`src/rtl/mem_bus_arbiter.sv`:
```
// Two-master (CPU / DMA) round-robin arbiter for a single memory port.
// Each granted access holds the bus for WAIT_STATES+1 cycles, then pulses the owner's ack.
module mem_bus_arbiter #(
  parameter int ADDR_WIDTH  = 8,
  parameter int DATA_WIDTH  = 8,
  parameter int WAIT_STATES = 2
) (
  input  logic                  clk,
  input  logic                  rst,
  input  logic                  cpu_req,
  input  logic                  cpu_wr,
  input  logic [ADDR_WIDTH-1:0] cpu_addr,
  input  logic [DATA_WIDTH-1:0] cpu_wdata,
  output logic                  cpu_ack,
  output logic [DATA_WIDTH-1:0] cpu_rdata,
  input  logic                  dma_req,
  input  logic                  dma_wr,
  input  logic [ADDR_WIDTH-1:0] dma_addr,
  input  logic [DATA_WIDTH-1:0] dma_wdata,
  output logic                  dma_ack,
  output logic [DATA_WIDTH-1:0] dma_rdata,
  output logic                  mem_en,
  output logic                  mem_wr,
  output logic [ADDR_WIDTH-1:0] mem_addr,
  output logic [DATA_WIDTH-1:0] mem_wdata,
  input  logic [DATA_WIDTH-1:0] mem_rdata,
  output logic [1:0]            grant
);

  localparam int WCW = (WAIT_STATES > 0) ? $clog2(WAIT_STATES + 1) : 1;
  localparam logic [WCW-1:0] WCNT_LOAD = WCW'(WAIT_STATES);
  localparam logic [1:0] G_NONE = 2'b00;
  localparam logic [1:0] G_CPU  = 2'b01;
  localparam logic [1:0] G_DMA  = 2'b10;

  typedef enum logic [1:0] {S_IDLE, S_ACCESS, S_DONE} state_t;

  state_t                r_state, w_next;
  logic [WCW-1:0]        r_wcnt;
  logic                  r_last_dma;
  logic                  r_wr;
  logic [1:0]            r_grant;
  logic [ADDR_WIDTH-1:0] r_mem_addr;
  logic [DATA_WIDTH-1:0] r_mem_wdata;
  logic [DATA_WIDTH-1:0] r_cpu_rdata;
  logic [DATA_WIDTH-1:0] r_dma_rdata;
  logic                  w_pick_cpu;
  logic                  w_pick_dma;

  // On a tie the master that did not win last time gets the bus.
  assign w_pick_cpu = cpu_req & (~dma_req | r_last_dma);
  assign w_pick_dma = dma_req & (~cpu_req | ~r_last_dma);

  always_ff @(posedge clk or posedge rst) begin
    if (rst) r_state <= S_IDLE;
    else     r_state <= w_next;
  end

  always_comb begin
    w_next  = r_state;
    mem_en  = 1'b0;
    mem_wr  = 1'b0;
    cpu_ack = 1'b0;
    dma_ack = 1'b0;
    case (r_state)
      S_IDLE:   if (cpu_req | dma_req) w_next = S_ACCESS;
      S_ACCESS: begin
        mem_en = 1'b1;
        mem_wr = r_wr;
        if (r_wcnt == '0) w_next = S_DONE;
      end
      S_DONE: begin
        cpu_ack = (r_grant == G_CPU);
        dma_ack = (r_grant == G_DMA);
        w_next  = S_IDLE;
      end
      default: w_next = S_IDLE;
    endcase
  end

  always_ff @(posedge clk or posedge rst) begin
    if (rst) begin
      r_wcnt      <= '0;
      r_last_dma  <= 1'b1;
      r_wr        <= 1'b0;
      r_grant     <= G_NONE;
      r_mem_addr  <= '0;
      r_mem_wdata <= '0;
      r_cpu_rdata <= '0;
      r_dma_rdata <= '0;
    end else begin
      case (r_state)
        S_IDLE: if (w_pick_cpu | w_pick_dma) begin
          r_mem_addr  <= w_pick_cpu ? cpu_addr  : dma_addr;
          r_mem_wdata <= w_pick_cpu ? cpu_wdata : dma_wdata;
          r_wr        <= w_pick_cpu ? cpu_wr    : dma_wr;
          r_grant     <= w_pick_cpu ? G_CPU     : G_DMA;
          r_last_dma  <= w_pick_dma;
          r_wcnt      <= WCNT_LOAD;
        end
        S_ACCESS: begin
          if (r_wcnt != '0) begin
            r_wcnt <= r_wcnt - WCW'(1);
          end else if (!r_wr) begin
            if (r_grant == G_CPU) r_cpu_rdata <= mem_rdata;
            else                  r_dma_rdata <= mem_rdata;
          end
        end
        S_DONE:  r_grant <= G_NONE;
        default: r_grant <= G_NONE;
      endcase
    end
  end

  assign mem_addr  = r_mem_addr;
  assign mem_wdata = r_mem_wdata;
  assign cpu_rdata = r_cpu_rdata;
  assign dma_rdata = r_dma_rdata;
  assign grant     = r_grant;

endmodule

```
`config.mk`:
```
export PLATFORM = ihp-sg13g2
export DESIGN_NAME = mem_bus_arbiter
export DESIGN_NICKNAME = d
export VERILOG_FILES = /design/src/rtl/mem_bus_arbiter.sv
export SDC_FILE = /design/constraint.sdc
export NUM_CORES = 1
export LEC_CHECK = 0
export ABC_AREA = 1
export BUFFER_PORTS_ARGS = -buffer_cell sg13g2_buf_4
export CAP_MARGIN = 20
export CORE_ASPECT_RATIO = 0.75
export CORE_MARGIN = 20
export CORE_UTILIZATION = 50
export DETAILED_ROUTE_END_ITERATION = 12
export PLACE_DENSITY = 0.89
export SKIP_LAST_GASP = 1
export SLEW_MARGIN = 20
export SYNTH_ARGS = -nofsm -noshare
export SYNTH_HDL_FRONTEND = slang
export SYNTH_SLANG_ARGS = --single-unit
```
`constraint.sdc`:
```
create_clock -name clk -period 1.23 [get_ports clk]
set_input_delay 0.0615 -clock clk [delete_from_list [all_inputs] [get_ports clk]]
set_output_delay 0.0615 -clock clk [all_outputs]
set_load 0.02 [all_outputs]
```
`ihp-sg13g2_excerpts/config.mk`:
```
# Some lines of ihp-sg13g2/config.mk
# A value set with ?= is a default, which the design's own settings replace.
export DONT_USE_CELLS += \
sg13g2_lgcp_1 \
sg13g2_sighold \
sg13g2_slgcp_1 \
sg13g2_dfrbp_2
export IO_PLACER_V ?= Metal2
export IO_PLACER_H ?= Metal3
export CORE_MARGIN ?= 17.5
export PLACE_DENSITY ?= 0.65
export MIN_ROUTING_LAYER    ?= Metal2
export MAX_ROUTING_LAYER    ?= Metal5
```
`ihp-sg13g2_excerpts/tech.lef`:
```
# Some lines of ihp-sg13g2/lef/sg13g2_tech.lef
LAYER Metal1
  TYPE ROUTING ;
  DIRECTION HORIZONTAL ;
  PITCH 0.42 ;
  WIDTH 0.16 ;
END Metal1
LAYER Metal2
  TYPE ROUTING ;
  DIRECTION VERTICAL ;
  PITCH 0.48 ;
  WIDTH 0.20 ;
END Metal2
LAYER Metal3
  TYPE ROUTING ;
  DIRECTION HORIZONTAL ;
  PITCH 0.42 ;
  WIDTH 0.20 ;
END Metal3
LAYER Metal4
  TYPE ROUTING ;
  DIRECTION VERTICAL ;
  PITCH 0.48 ;
  WIDTH 0.20 ;
END Metal4
LAYER Metal5
  TYPE ROUTING ;
  DIRECTION HORIZONTAL ;
  PITCH 0.42 ;
  WIDTH 0.20 ;
END Metal5
# Some lines of ihp-sg13g2/lef/sg13g2_stdcell.lef
SITE CoreSite
  CLASS CORE ;
  SIZE 0.48 BY 3.78 ;
END CoreSite
```
`ihp-sg13g2_excerpts/setRC.tcl`:
```
# Some lines of ihp-sg13g2/setRC.tcl
# kohm/um and pF/um, for estimates until the routed wires are extracted.
set_layer_rc -layer Metal2 -resistance 2.53519E-03 -capacitance 1.69121E-04
set_layer_rc -layer Metal3 -resistance 1.54329E-03 -capacitance 1.82832E-04
set_layer_rc -layer Metal4 -resistance 6.31424E-04 -capacitance 1.66454E-04
set_layer_rc -layer Metal5 -resistance 6.84051E-04 -capacitance 8.57431E-05
set_wire_rc -signal -resistance 2.07259E-03 -capacitance 1.73072E-04
set_wire_rc -clock -resistance 2.48603E-03 -capacitance 1.44812E-04
```
`ihp-sg13g2_excerpts/cells.lib`:
```
/* Parts of the Liberty data used for synthesis and timing (excerpt, values as in the source).
   Cells: for some kinds of gate, the type with the most instances after synthesis (run 1). Some
   cells of the worst setup path after layout (run 1) are included. Delay tables are given for some
   arcs of that path, cut to the rows and columns near its slews and loads. The other tables are
   samples, cut to their first index points. Everything else is left out. */
/* ihp-sg13g2/lib/sg13g2_stdcell_typ_1p20V_25C.lib */
library (sg13g2_stdcell_typ_1p20V_25C) {
  delay_model : table_lookup;
  capacitive_load_unit (1,pf);
  leakage_power_unit : "1pW";
  time_unit : "1ns";
  voltage_unit : "1V";
  nom_temperature : 25;
  nom_voltage : 1.2;
  operating_conditions (sg13g2_stdcell_typ_1p20V_25C) {
    process : 1;
    temperature : 25;
    voltage : 1.2;
  }
  power_lut_template (POWER_7x7ds1) {
    variable_1 : input_transition_time;
    variable_2 : total_output_net_capacitance;
  }
  lu_table_template (TIMING_DELAY_7x7ds1) {
    variable_1 : input_net_transition;
    variable_2 : total_output_net_capacitance;
  }
  power_lut_template (passive_POWER_7x1ds1) {
    variable_1 : input_transition_time;
  }
  cell (sg13g2_buf_1) {
    area : 7.2576;
    pin (X) {
      direction : "output";
      function : "A";
      timing () {
        related_pin : "A";
        timing_sense : positive_unate;
        timing_type : combinational;
        cell_rise (TIMING_DELAY_7x7ds1) {
          index_1 ("0.0186, 0.0966, 0.174, 0.3294");
          index_2 ("0.001, 0.0234");
          values ( \
            "0.0497009, 0.115315", \
            "0.0829743, 0.149228", \
            "0.103788, 0.170779", \
            "0.132908, 0.202704" \
          );
        }
      }
    }
    pin (A) {
      direction : "input";
      capacitance : 0.00226339;
    }
  }
  cell (sg13g2_buf_2) {
    area : 9.072;
    pin (X) {
      direction : "output";
      function : "A";
      timing () {
        related_pin : "A";
        timing_sense : positive_unate;
        timing_type : combinational;
        cell_rise (TIMING_DELAY_7x7ds1) {
          index_1 ("0.0966, 0.174");
          index_2 ("0.001, 0.0468");
          values ( \
            "0.0935084, 0.164723", \
            "0.117733, 0.190429" \
          );
        }
      }
    }
    pin (A) {
      direction : "input";
      capacitance : 0.00261926;
    }
  }
  cell (sg13g2_dfrbpq_1) {
    area : 48.9888;
    cell_leakage_power : 510.516;
    pin (Q) {
      direction : "output";
      function : "IQ";
      timing () {
        related_pin : "CLK";
        timing_sense : non_unate;
        timing_type : rising_edge;
        cell_rise (TIMING_DELAY_7x7ds1) {
          index_1 ("0.0186, 0.0966, 0.174");
          index_2 ("0.0234, 0.039");
          values ( \
            "0.221556, 0.264872", \
            "0.259702, 0.303134", \
            "0.28525, 0.328671" \
          );
        }
      }
    }
    pin (CLK) {
      direction : "input";
      capacitance : 0.00276968;
      internal_power () {
        rise_power (passive_POWER_7x1ds1) {
          index_1 ("0.0186, 0.0966");
          values ( \
            "0.0110468, 0.0106605" \
          );
        }
      }
    }
    pin (D) {
      direction : "input";
      capacitance : 0.00141962;
    }
    pin (RESET_B) {
      direction : "input";
      capacitance : 0.00508666;
    }
    ff (IQ,IQN) {
      clear : "RESET_B'";
      clocked_on : "CLK";
      next_state : "D";
    }
  }
  cell (sg13g2_nand2_1) {
    area : 7.2576;
    cell_leakage_power : 81.2456;
    pin (Y) {
      direction : "output";
      function : "!(A*B)";
      internal_power () {
        related_pin : "B";
        rise_power (POWER_7x7ds1) {
          index_1 ("0.0186, 0.0966");
          index_2 ("0.001, 0.0234, 0.039");
          values ( \
            "0.00191815, 0.00206323, 0.00203896", \
            "0.00176814, 0.00192937, 0.00193448" \
          );
        }
      }
    }
    pin (A) {
      direction : "input";
      capacitance : 0.00288593;
    }
    pin (B) {
      direction : "input";
      capacitance : 0.00297812;
    }
  }
  cell (sg13g2_nand2_2) {
    area : 10.8864;
    pin (Y) {
      direction : "output";
      function : "!(A*B)";
      timing () {
        related_pin : "B";
        timing_sense : negative_unate;
        timing_type : combinational;
        cell_fall (TIMING_DELAY_7x7ds1) {
          index_1 ("0.0966, 0.174, 0.3294");
          index_2 ("0.001, 0.0468");
          values ( \
            "0.0573555, 0.170153", \
            "0.0707263, 0.201703", \
            "0.0874377, 0.253501" \
          );
        }
      }
    }
    pin (A) {
      direction : "input";
      capacitance : 0.00559162;
    }
    pin (B) {
      direction : "input";
      capacitance : 0.00571313;
    }
  }
  cell (sg13g2_nand4_1) {
    area : 10.8864;
    pin (Y) {
      direction : "output";
      function : "!(A*B*C*D)";
      timing () {
        related_pin : "A";
        timing_sense : negative_unate;
        timing_type : combinational;
        cell_fall (TIMING_DELAY_7x7ds1) {
          index_1 ("0.0186, 0.0966");
          index_2 ("0.001, 0.0234");
          values ( \
            "0.0571422, 0.23621", \
            "0.0832838, 0.269501" \
          );
        }
      }
    }
    pin (A) {
      direction : "input";
      capacitance : 0.00287103;
    }
    pin (B) {
      direction : "input";
      capacitance : 0.00301034;
    }
    pin (C) {
      direction : "input";
      capacitance : 0.00302907;
    }
    pin (D) {
      direction : "input";
      capacitance : 0.00299934;
    }
  }
  cell (sg13g2_nor2_2) {
    area : 10.8864;
    pin (Y) {
      direction : "output";
      function : "!(A+B)";
      timing () {
        related_pin : "A";
        timing_sense : negative_unate;
        timing_type : combinational;
        cell_rise (TIMING_DELAY_7x7ds1) {
          index_1 ("0.0186, 0.0966, 0.174");
          index_2 ("0.001, 0.0234, 0.039, 0.0648");
          values ( \
            "0.0393946, 0.106203, 0.15156, 0.226241", \
            "0.0627281, 0.136898, 0.183051, 0.258155", \
            "0.0745904, 0.16073, 0.209575, 0.286174" \
          );
        }
      }
    }
    pin (A) {
      direction : "input";
      capacitance : 0.00580332;
    }
    pin (B) {
      direction : "input";
      capacitance : 0.00560432;
    }
  }
  cell (sg13g2_o21ai_1) {
    area : 9.072;
    cell_leakage_power : 126.64;
    pin (Y) {
      direction : "output";
      function : "!((A1+A2)*B1)";
    }
    pin (A1) {
      direction : "input";
      capacitance : 0.00337155;
    }
    pin (A2) {
      direction : "input";
      capacitance : 0.0033406;
    }
    pin (B1) {
      direction : "input";
      capacitance : 0.00320963;
    }
  }
}
```
The excerpt's cells in the synthesized netlist (run 1) --
Cells by type:
- nand2_1 | count 61, area of all instances 442.7 um^2
- dfrbpq_1 | count 40, area of all instances 1959.6 um^2
- nand4_1 | count 16, area of all instances 174.2 um^2
- nand2_2 | count 13, area of all instances 141.5 um^2
- o21ai_1 | count 6, area of all instances 54.4 um^2
- nor2_2 | count 3, area of all instances 32.7 um^2
- buf_2 | count 3, area of all instances 27.2 um^2
- buf_1 | count 3, area of all instances 21.8 um^2
- other types (12) | count 77, area of all instances 791.1 um^2
- total | count 222, area of all instances 3645.1 um^2

Worst setup path after layout (run 1), arc by arc --
With extracted wires. A load is pins plus wire; the timer also models wire resistance, so a delay can differ from the table's value at that load.
Launch: kind register to register, launch clock arrival 0.2253 ns
Arcs:
- dfrbpq_1 | timing arc CLK->Q, edges rise->rise, input wire delay 0.0000 ns, slew at the input 0.0414 ns, fanout 5, output load 0.0259 pF, arc delay 0.2395 ns
- nand2_2 | timing arc B->Y, edges rise->fall, input wire delay 0.0001 ns, slew at the input 0.1108 ns, fanout 3, output load 0.0135 pF, arc delay 0.0915 ns
- nor2_2 | timing arc A->Y, edges fall->rise, input wire delay 0.0001 ns, slew at the input 0.0588 ns, fanout 7, output load 0.0249 pF, arc delay 0.1264 ns
- buf_1 | timing arc A->X, edges rise->rise, input wire delay 0.0002 ns, slew at the input 0.1182 ns, fanout 6, output load 0.0228 pF, arc delay 0.1534 ns
- buf_2 | timing arc A->X, edges rise->rise, input wire delay 0.0002 ns, slew at the input 0.1002 ns, fanout 6, output load 0.0257 pF, arc delay 0.1329 ns
- nand4_1 | timing arc A->Y, edges rise->fall, input wire delay 0.0003 ns, slew at the input 0.0636 ns, fanout 1, output load 0.0101 pF, arc delay 0.1467 ns
- nand2_2 | timing arc B->Y, edges fall->rise, input wire delay 0.0002 ns, slew at the input 0.1467 ns, fanout 1, output load 0.0066 pF, arc delay 0.0689 ns
At the end point: arrival 1.1858 ns, data required time 1.3351 ns, slack 0.1493 ns

==> key figures, run 1 <==
Critical path
  • Startpoint types: flip-flop
  • R2r setup slk: 0.15 ns
  • CP cell instances: nand2_2, nor2_2, buf_1, buf_2, nand4_1, nand2_2
  • Crit Path Max Fanout: 7
  • CP required: 1.34 ns
  • Critical path class: reg2reg
  • Worst Reg-to-Reg Cells: 6
  • Slowest CP cell: dfrbpq_1
  • WP data arrival: 1.19 ns
  • Setup crit end kind: flip-flop
  • Worst r2r dst: dma_rdata[0]
  • Critical Path Max Stage Delay: 0.24 ns
  • CP most frequent cell: nand2_2
  • Reg2reg start: r_state[0]

Worst hold path
  • Min-delay src: mem_rdata[1]
  • Hold Path Sink: cpu_rdata[1]
  • Worst hold path type: in2reg
  • Hold Crit Depth: 3

Routing
  • Wire per inst: 26.1 um
  • Pre-Repair DR Iteration Count: 4
  • DR iter-0 viols: 91
  • Final wirelength: 8550 um
  • Post-DR vias/cell: 5.65
  • DRC viols: 0
  • Via count: 1846
  • ANT nets after route: 0

Clock tree
  • CTS max path bufs: 2
  • Clk root buf: buf_4
  • CTS Hold Bufs: 0
  • Worst-Skew Late Latency: 0.23 ns
  • Post_cts resized: 0
  • CTS tree: built
  • Sink Count: 40
  • Setup Buffers After CTS: 0
  • Reg clk slew, reported paths: 0.04 ns
  • CTS Buf Count: 9
  • H-tree Lvls: 3

Place
  • GPL Wtd Cong: 0.556
  • Hpwl dp: 7020 um
  • Placed Instances: 318
  • Placement Setup Slack: 0.191 ns
  • Area after DPL: 4890 sq um
  • # port buffers: 83

GRT
  • Global Route Usage Sum: 0.0767
  • Grt ovf: 0
  • Initial antenna violation count: 0
  • Vias in the first global route: 1989
  • First-pass GRT wire length: 13400 um
  • Largest net degree at the start of global routing: 9

Timing
  • Max-slew violations: 0
  • # setup viols final: 0
  • RSZ-0062 raised after global routing: no
  • Max-fanout violation count: 0
  • Slew @ Worst Pin: 0.391 ns
  • Final min period: 1.08 ns
  • Total negative slack: 0 ns
  • Final Skew: 0.00429 ns
  • Worst hold margin: 0.0176 ns
  • Slew margin rel.: 0.844
  • Final worst slack: 0.149 ns
  • Final Hold Viols: 0
  • Period Utilization, post-route: 0.879
  • Fmax: 925 MHz

Cells and area
  • Commonest non-fill, non-tap cell in the layout: buf_4
  • Most frequent cells in the layout: buf_4, nand2_1, dfrbpq_1
  • Layout cell share with drive strength beyond 1: 0.358
  • Synthesis-to-finish area growth: 37.6%
  • Antenna cells: 0
  • Nets: 375
  • Post-route design area: 5020 sq um
  • Non-filler cells, final: 327
  • Filler cell count: 302

Yosys
  • Synth warn: 1
  • Mapped Area: 3650 sq um
  • Yosys reg bits: 40
  • Seq/Total Area, Yosys: 0.538
  • Synth unique cells: 20
  • Leading area contributor after synthesis: dfrbpq_1
  • Largest cells by area after synthesis: dfrbpq_1, nand2_1, nand3b_1
  • Avg Cell Area, Syn: 16.4 sq um
  • Cells after Synth: 222
  • Top-area cell type share of the netlist area: 0.538
  • Syn_nets: 268

Floorplanning
  • Core area: 6700 sq um
  • Tapcell count: 0
  • Die Height: 114 um
  • Die Footprint: 15800 sq um
  • # IOs: 84
  • Starting Density: 0.544
  • Die width: 139 um
  • Num rows: 18

Run status
  • Status: finished clean

Run
  • Max Cap Viol: 0

Power and ir drop
  • Leak: 0.147 uW
  • Max VDD drop: 12.5 mV
  • Power Density: 1140 nW/um^2
==> registers in the layout, summed over array words and instances, names as in the netlist <==
register and flops:
mem_addr 8, cpu_rdata 8, r_wr 1, r_last_dma 1
mem_wdata 8, grant 2, dma_rdata 8, r_state 2
r_wcnt 2
==> worst max-delay path, delay by kind of cell, from the launching register on <==
family	cells	cell delay, ns
flops	1	0.24
simple gates	4	0.44
buf+inv	2	0.28
==> worst max path at each step <==
stage                     startpoint           end  slack, ns
after floorplan                  rst  cpu_rdata[0]       0.26
after global placement    r_state[0]  dma_rdata[2]       0.26
after detailed placement  r_state[0]  cpu_rdata[0]       0.19
after CTS                 r_state[0]  dma_rdata[0]       0.17
after global routing      r_state[0]  dma_rdata[0]       0.09
final                     r_state[0]  dma_rdata[0]       0.15
==> logic make-up (layout without fill, tap and decap cells) <==
family / after synthesis / in the layout / synth area share
AOI/OAI and AO/OA: 7 / 7 / 0.0174
and+or+nand+nor: 153 / 153 / 0.382
DFF: 40 / 40 / 0.538
buffers and inverters: 22 / 127 / 0.0632
==> layout make-up <==
cell class	instances	area, sq um	share of cell area
Sequential cell	40	1960	0.391
Inverter	11	81.6	0.0163
Multi-Input combinational cell	160	1460	0.290
Timing Repair Buffer	107	1390	0.277
Clock buffer	9	131	0.0260
==> power breakdown <==
group | switching [uW] | total [uW] | internal [uW]
sequential | 260 | 2910 | 2650
clock | 278 | 545 | 268
combinational | 1230 | 2240 | 1010
total | 1770 | 5700 | 3930
==> routing by layer <==
| layer | part of all wire | global-route usage | up-vias | wire (um) |
|---|---|---|---|---|
| Metal5 | 0 | 0 | - | 0 |
| Metal4 | 0.024 | 0.00154 | 0 | 206 |
| Metal3 | 0.44 | 0.116 | 38 | 3730 |
| Metal2 | 0.54 | 0.203 | 827 | 4610 |
| Metal1 | - | - | 981 | - |
==> cell usage after synthesis (all sizes together) <==
master  instances
a21oi           1
buf            11
dfrbpq         40
inv            11
nand2          74
nand2b         17
nand3          20
nand3b         17
nand4          16
nor2            7
nor3            1
nor4            1
o21ai           6
==> metrics by stage <==
step	power, uW	utilization
6_report	5700	0.749
4_1_cts	5750	0.749
3_5_place_dp	5180	0.730
2_1_floorplan	4140	-
5_1_grt	6020	0.749
3_3_place_gp	5110	0.730
Note: power is estimated with default switching activity, not from simulation.
==> inputs of run 2 (changes only) <==
--- a/config.mk
+++ b/config.mk
@@ -10,9 +10,9 @@
 export CAP_MARGIN = 20
 export CORE_ASPECT_RATIO = 0.75
 export CORE_MARGIN = 20
-export CORE_UTILIZATION = 50
+export CORE_UTILIZATION = 45
 export DETAILED_ROUTE_END_ITERATION = 12
-export PLACE_DENSITY = 0.89
+export PLACE_DENSITY = 0.85
 export SKIP_LAST_GASP = 1
 export SLEW_MARGIN = 20
 export SYNTH_ARGS = -nofsm -noshare
==> constraint.sdc (replaced) <==
create_clock -name clk -period 0.89 [get_ports clk]
set_input_delay 0.0445 -clock clk [delete_from_list [all_inputs] [get_ports clk]]
set_output_delay 0.0445 -clock clk [all_outputs]
set_load 0.02 [all_outputs]
==> run 2 against run 1 <==
The run now ends with negative setup slack unresolved. Critical path type is now reg2out. Clock-buffer cell count is the same. First-iteration DRC count up 5.5%. Clock power up 40%. Non-clock buffer count is 27 higher. Highest routed layer unchanged. Power rose by 49%. Register-to-register slack worse by 0.18 ns.
==> key figures, run 2 (synthesis gave the netlist of run 1 again) <==
Routing
  • Final wirelength: 9230 um (+7.9%)
  • Via count: 1940 (+5.1%)
  • ANT nets after route: 0 (unchanged)
  • Wire per inst: 26.1 um (-0.34%)
  • DR iter-0 viols: 96 (+5.5%)
  • DRC viols: 0 (unchanged)
  • Post-DR vias/cell: 5.48 (-2.9%)
  • Pre-Repair DR Iteration Count: 4 (unchanged)

Cells and area
  • Synthesis-to-finish area growth: 51.3%
  • Commonest non-fill, non-tap cell in the layout: buf_4
  • Nets: 402 (+7.2%)
  • Non-filler cells, final: 354 (+8.3%)
  • Filler cell count: 337 (+12%)
  • Antenna cells: 0 (unchanged)
  • Most frequent cells in the layout: buf_4, nand2_1, dfrbpq_1
  • Layout cell share with drive strength beyond 1: 0.438 (+0.0801)
  • Storage element area: 1970 sq um (+0.28%)
  • Multi-input gate area: 1530 sq um (+5.5%)

Floorplanning
  • Starting Density: 0.490 (-0.0549)
  • Die Footprint: 17000 sq um (+7.5%)
  • Num rows: 19 (+1)
  • Core area: 7450 sq um (+11%)
  • Die Height: 118 um (+3.5%)
  • Die width: 144 um (+3.8%)
  • # IOs: 84 (unchanged)
  • Tapcell count: 0 (unchanged)

Place
  • Hpwl dp: 7020 um (about the same)
  • Placed Instances: 326 (+2.5%)
  • # port buffers: 83 (unchanged)
  • GPL Wtd Cong: 0.560 (+0.76%)

Timing
  • Fmax: 1050 MHz
  • Max-fanout violation count: 0 (unchanged)
  • Slew @ Worst Pin: 0.229 ns (-0.162 ns)
  • Final min period: 0.953 ns
  • Worst hold margin: 0.00912 ns (-0.00848 ns)
  • Slew margin rel.: 0.909 (+0.0644)
  • Max-slew violations: 0 (unchanged)
  • Final Hold Viols: 0 (unchanged)
  • # setup viols final: 17 (+17)
  • Final Skew: 0.00524 ns (+0.000943 ns)
  • RSZ-0062 raised after global routing: yes
  • Period Utilization, post-route: 1.07
  • Final worst slack: -0.0628 ns (-0.212 ns)

Critical path
  • Crit Path Max Fanout: 4 (-3)
  • Startpoint types: flip-flop
  • Setup crit end kind: primary output
  • WP data arrival: 0.91 ns (-0.28 ns)
  • CP required: 0.85 ns (-0.49 ns)
  • Critical Path Start: grant[0]
  • Critical path class: reg2out
  • Worst Reg-to-Reg Cells: 6 (unchanged)
  • Reg2reg start: r_state[1]

GRT
  • First-pass GRT wire length: 13300 um (-0.64%)
  • Grt ovf: 0 (unchanged)
  • Largest net degree at the start of global routing: 9 (unchanged)
  • Vias in the first global route: 2012 (+1.2%)
  • Initial antenna violation count: 0 (unchanged)
  • Global Route Usage Sum: 0.0717 (-0.00507)

Run
  • Max Cap Viol: 0 (unchanged)

Clock tree
  • H-tree Lvls: 3 (unchanged)
  • Clk root buf: buf_4
  • CTS tree: built
  • CTS Buf Count: 9 (unchanged)
  • Sink Count: 40 (unchanged)
  • CTS max path bufs: 2 (unchanged)
  • Worst-Skew Late Latency: 0.23 ns (about the same)
  • Reg clk slew, reported paths: 0.04 ns (about the same)

Run status
  • Failing checks: negative setup slack
  • Status: finished with violations

Power and ir drop
  • Power Density: 1540 nW/um^2 (+35%)
  • Power Total: 8470 uW (+49%)
  • Leak: 0.171 uW (+16%)
  • Max VDD drop: 31.7 mV (+150%)

Worst hold path
  • Min-delay src: mem_rdata[1]
  • Worst hold path type: in2reg
  • Hold Crit Depth: 3 (unchanged)
==> run 2: cell types whose count changed in the layout (fill, tap and decap cells not counted), moves of 3 or more <==
cell,previous run,this run
nand2_1,61,45
nand2_2,13,29
buf_8,0,8
dlygate4sd3_1,0,7
buf_2,2,8
buf_1,21,26
dfrbpq_1,40,37
dfrbpq_2,0,3
==> run 2: worst paths after layout <==
check,endpoint,slack (ns)
max,cpu_ack,-0.06
min,dma_rdata[1],0.009
max reg2reg,dma_rdata[2],-0.03
min reg2reg,cpu_rdata[7],0.29
max in group asynchronous,cpu_rdata[6],0.50
min in group asynchronous,mem_wdata[1],0.08
==> run 2: repair_timing <==
item | in CTS | in global routing
resized for setup | 6 | 22
setup buffers | 1 | 12
hold buffers | 7 | 0
endpoints found under the hold margin | 11 | 0
pin swaps | 1 | 5
endpoints found under the setup margin | 10 | 28
==> run 2: area by class of cell <==
type,count,share of cell area
Inverter,11,0.0158
Multi-Input combinational cell,160,0.278
Clock buffer,9,0.0237
Timing Repair Buffer,134,0.326
Sequential cell,40,0.356
==> run 2: power by group <==
group          total [uW]  switching [uW]  internal [uW]
combinational        3640            1890           1760
clock                 764             394            370
sequential           4060             385           3680
==> run 2: routing by layer <==
| layer | up-vias | routed length [um] | part of all wire | track usage |
|---|---|---|---|---|
| Metal1 | 1035 | - | - | - |
| Metal2 | 886 | 5060 | 0.55 | 0.174 |
| Metal3 | 19 | 4100 | 0.44 | 0.118 |
| Metal4 | 0 | 66 | 0.0072 | 0 |
| Metal5 | - | 0 | 0 | 0 |
==> run 2: critical path, stage by stage, from the launching register on <==
cell and delay, ns:
dfrbpq_2 0.22, inv_4 0.03, nor2_2 0.11, inv_4 0.06
nor3_2 0.11, buf_4 0.14
==> run 2: stage by stage <==
step            util  area [sq um]  TNS, ns  setup slack, ns
2_1_floorplan      -          3650        0          0.00695
3_3_place_gp   0.682          5080        0           0.0127
3_5_place_dp   0.682          5080        0         0.000266
4_1_cts        0.719          5350  -0.0752          -0.0336
5_1_grt        0.741          5520    -1.53           -0.117
6_report       0.741          5520   -0.381          -0.0628
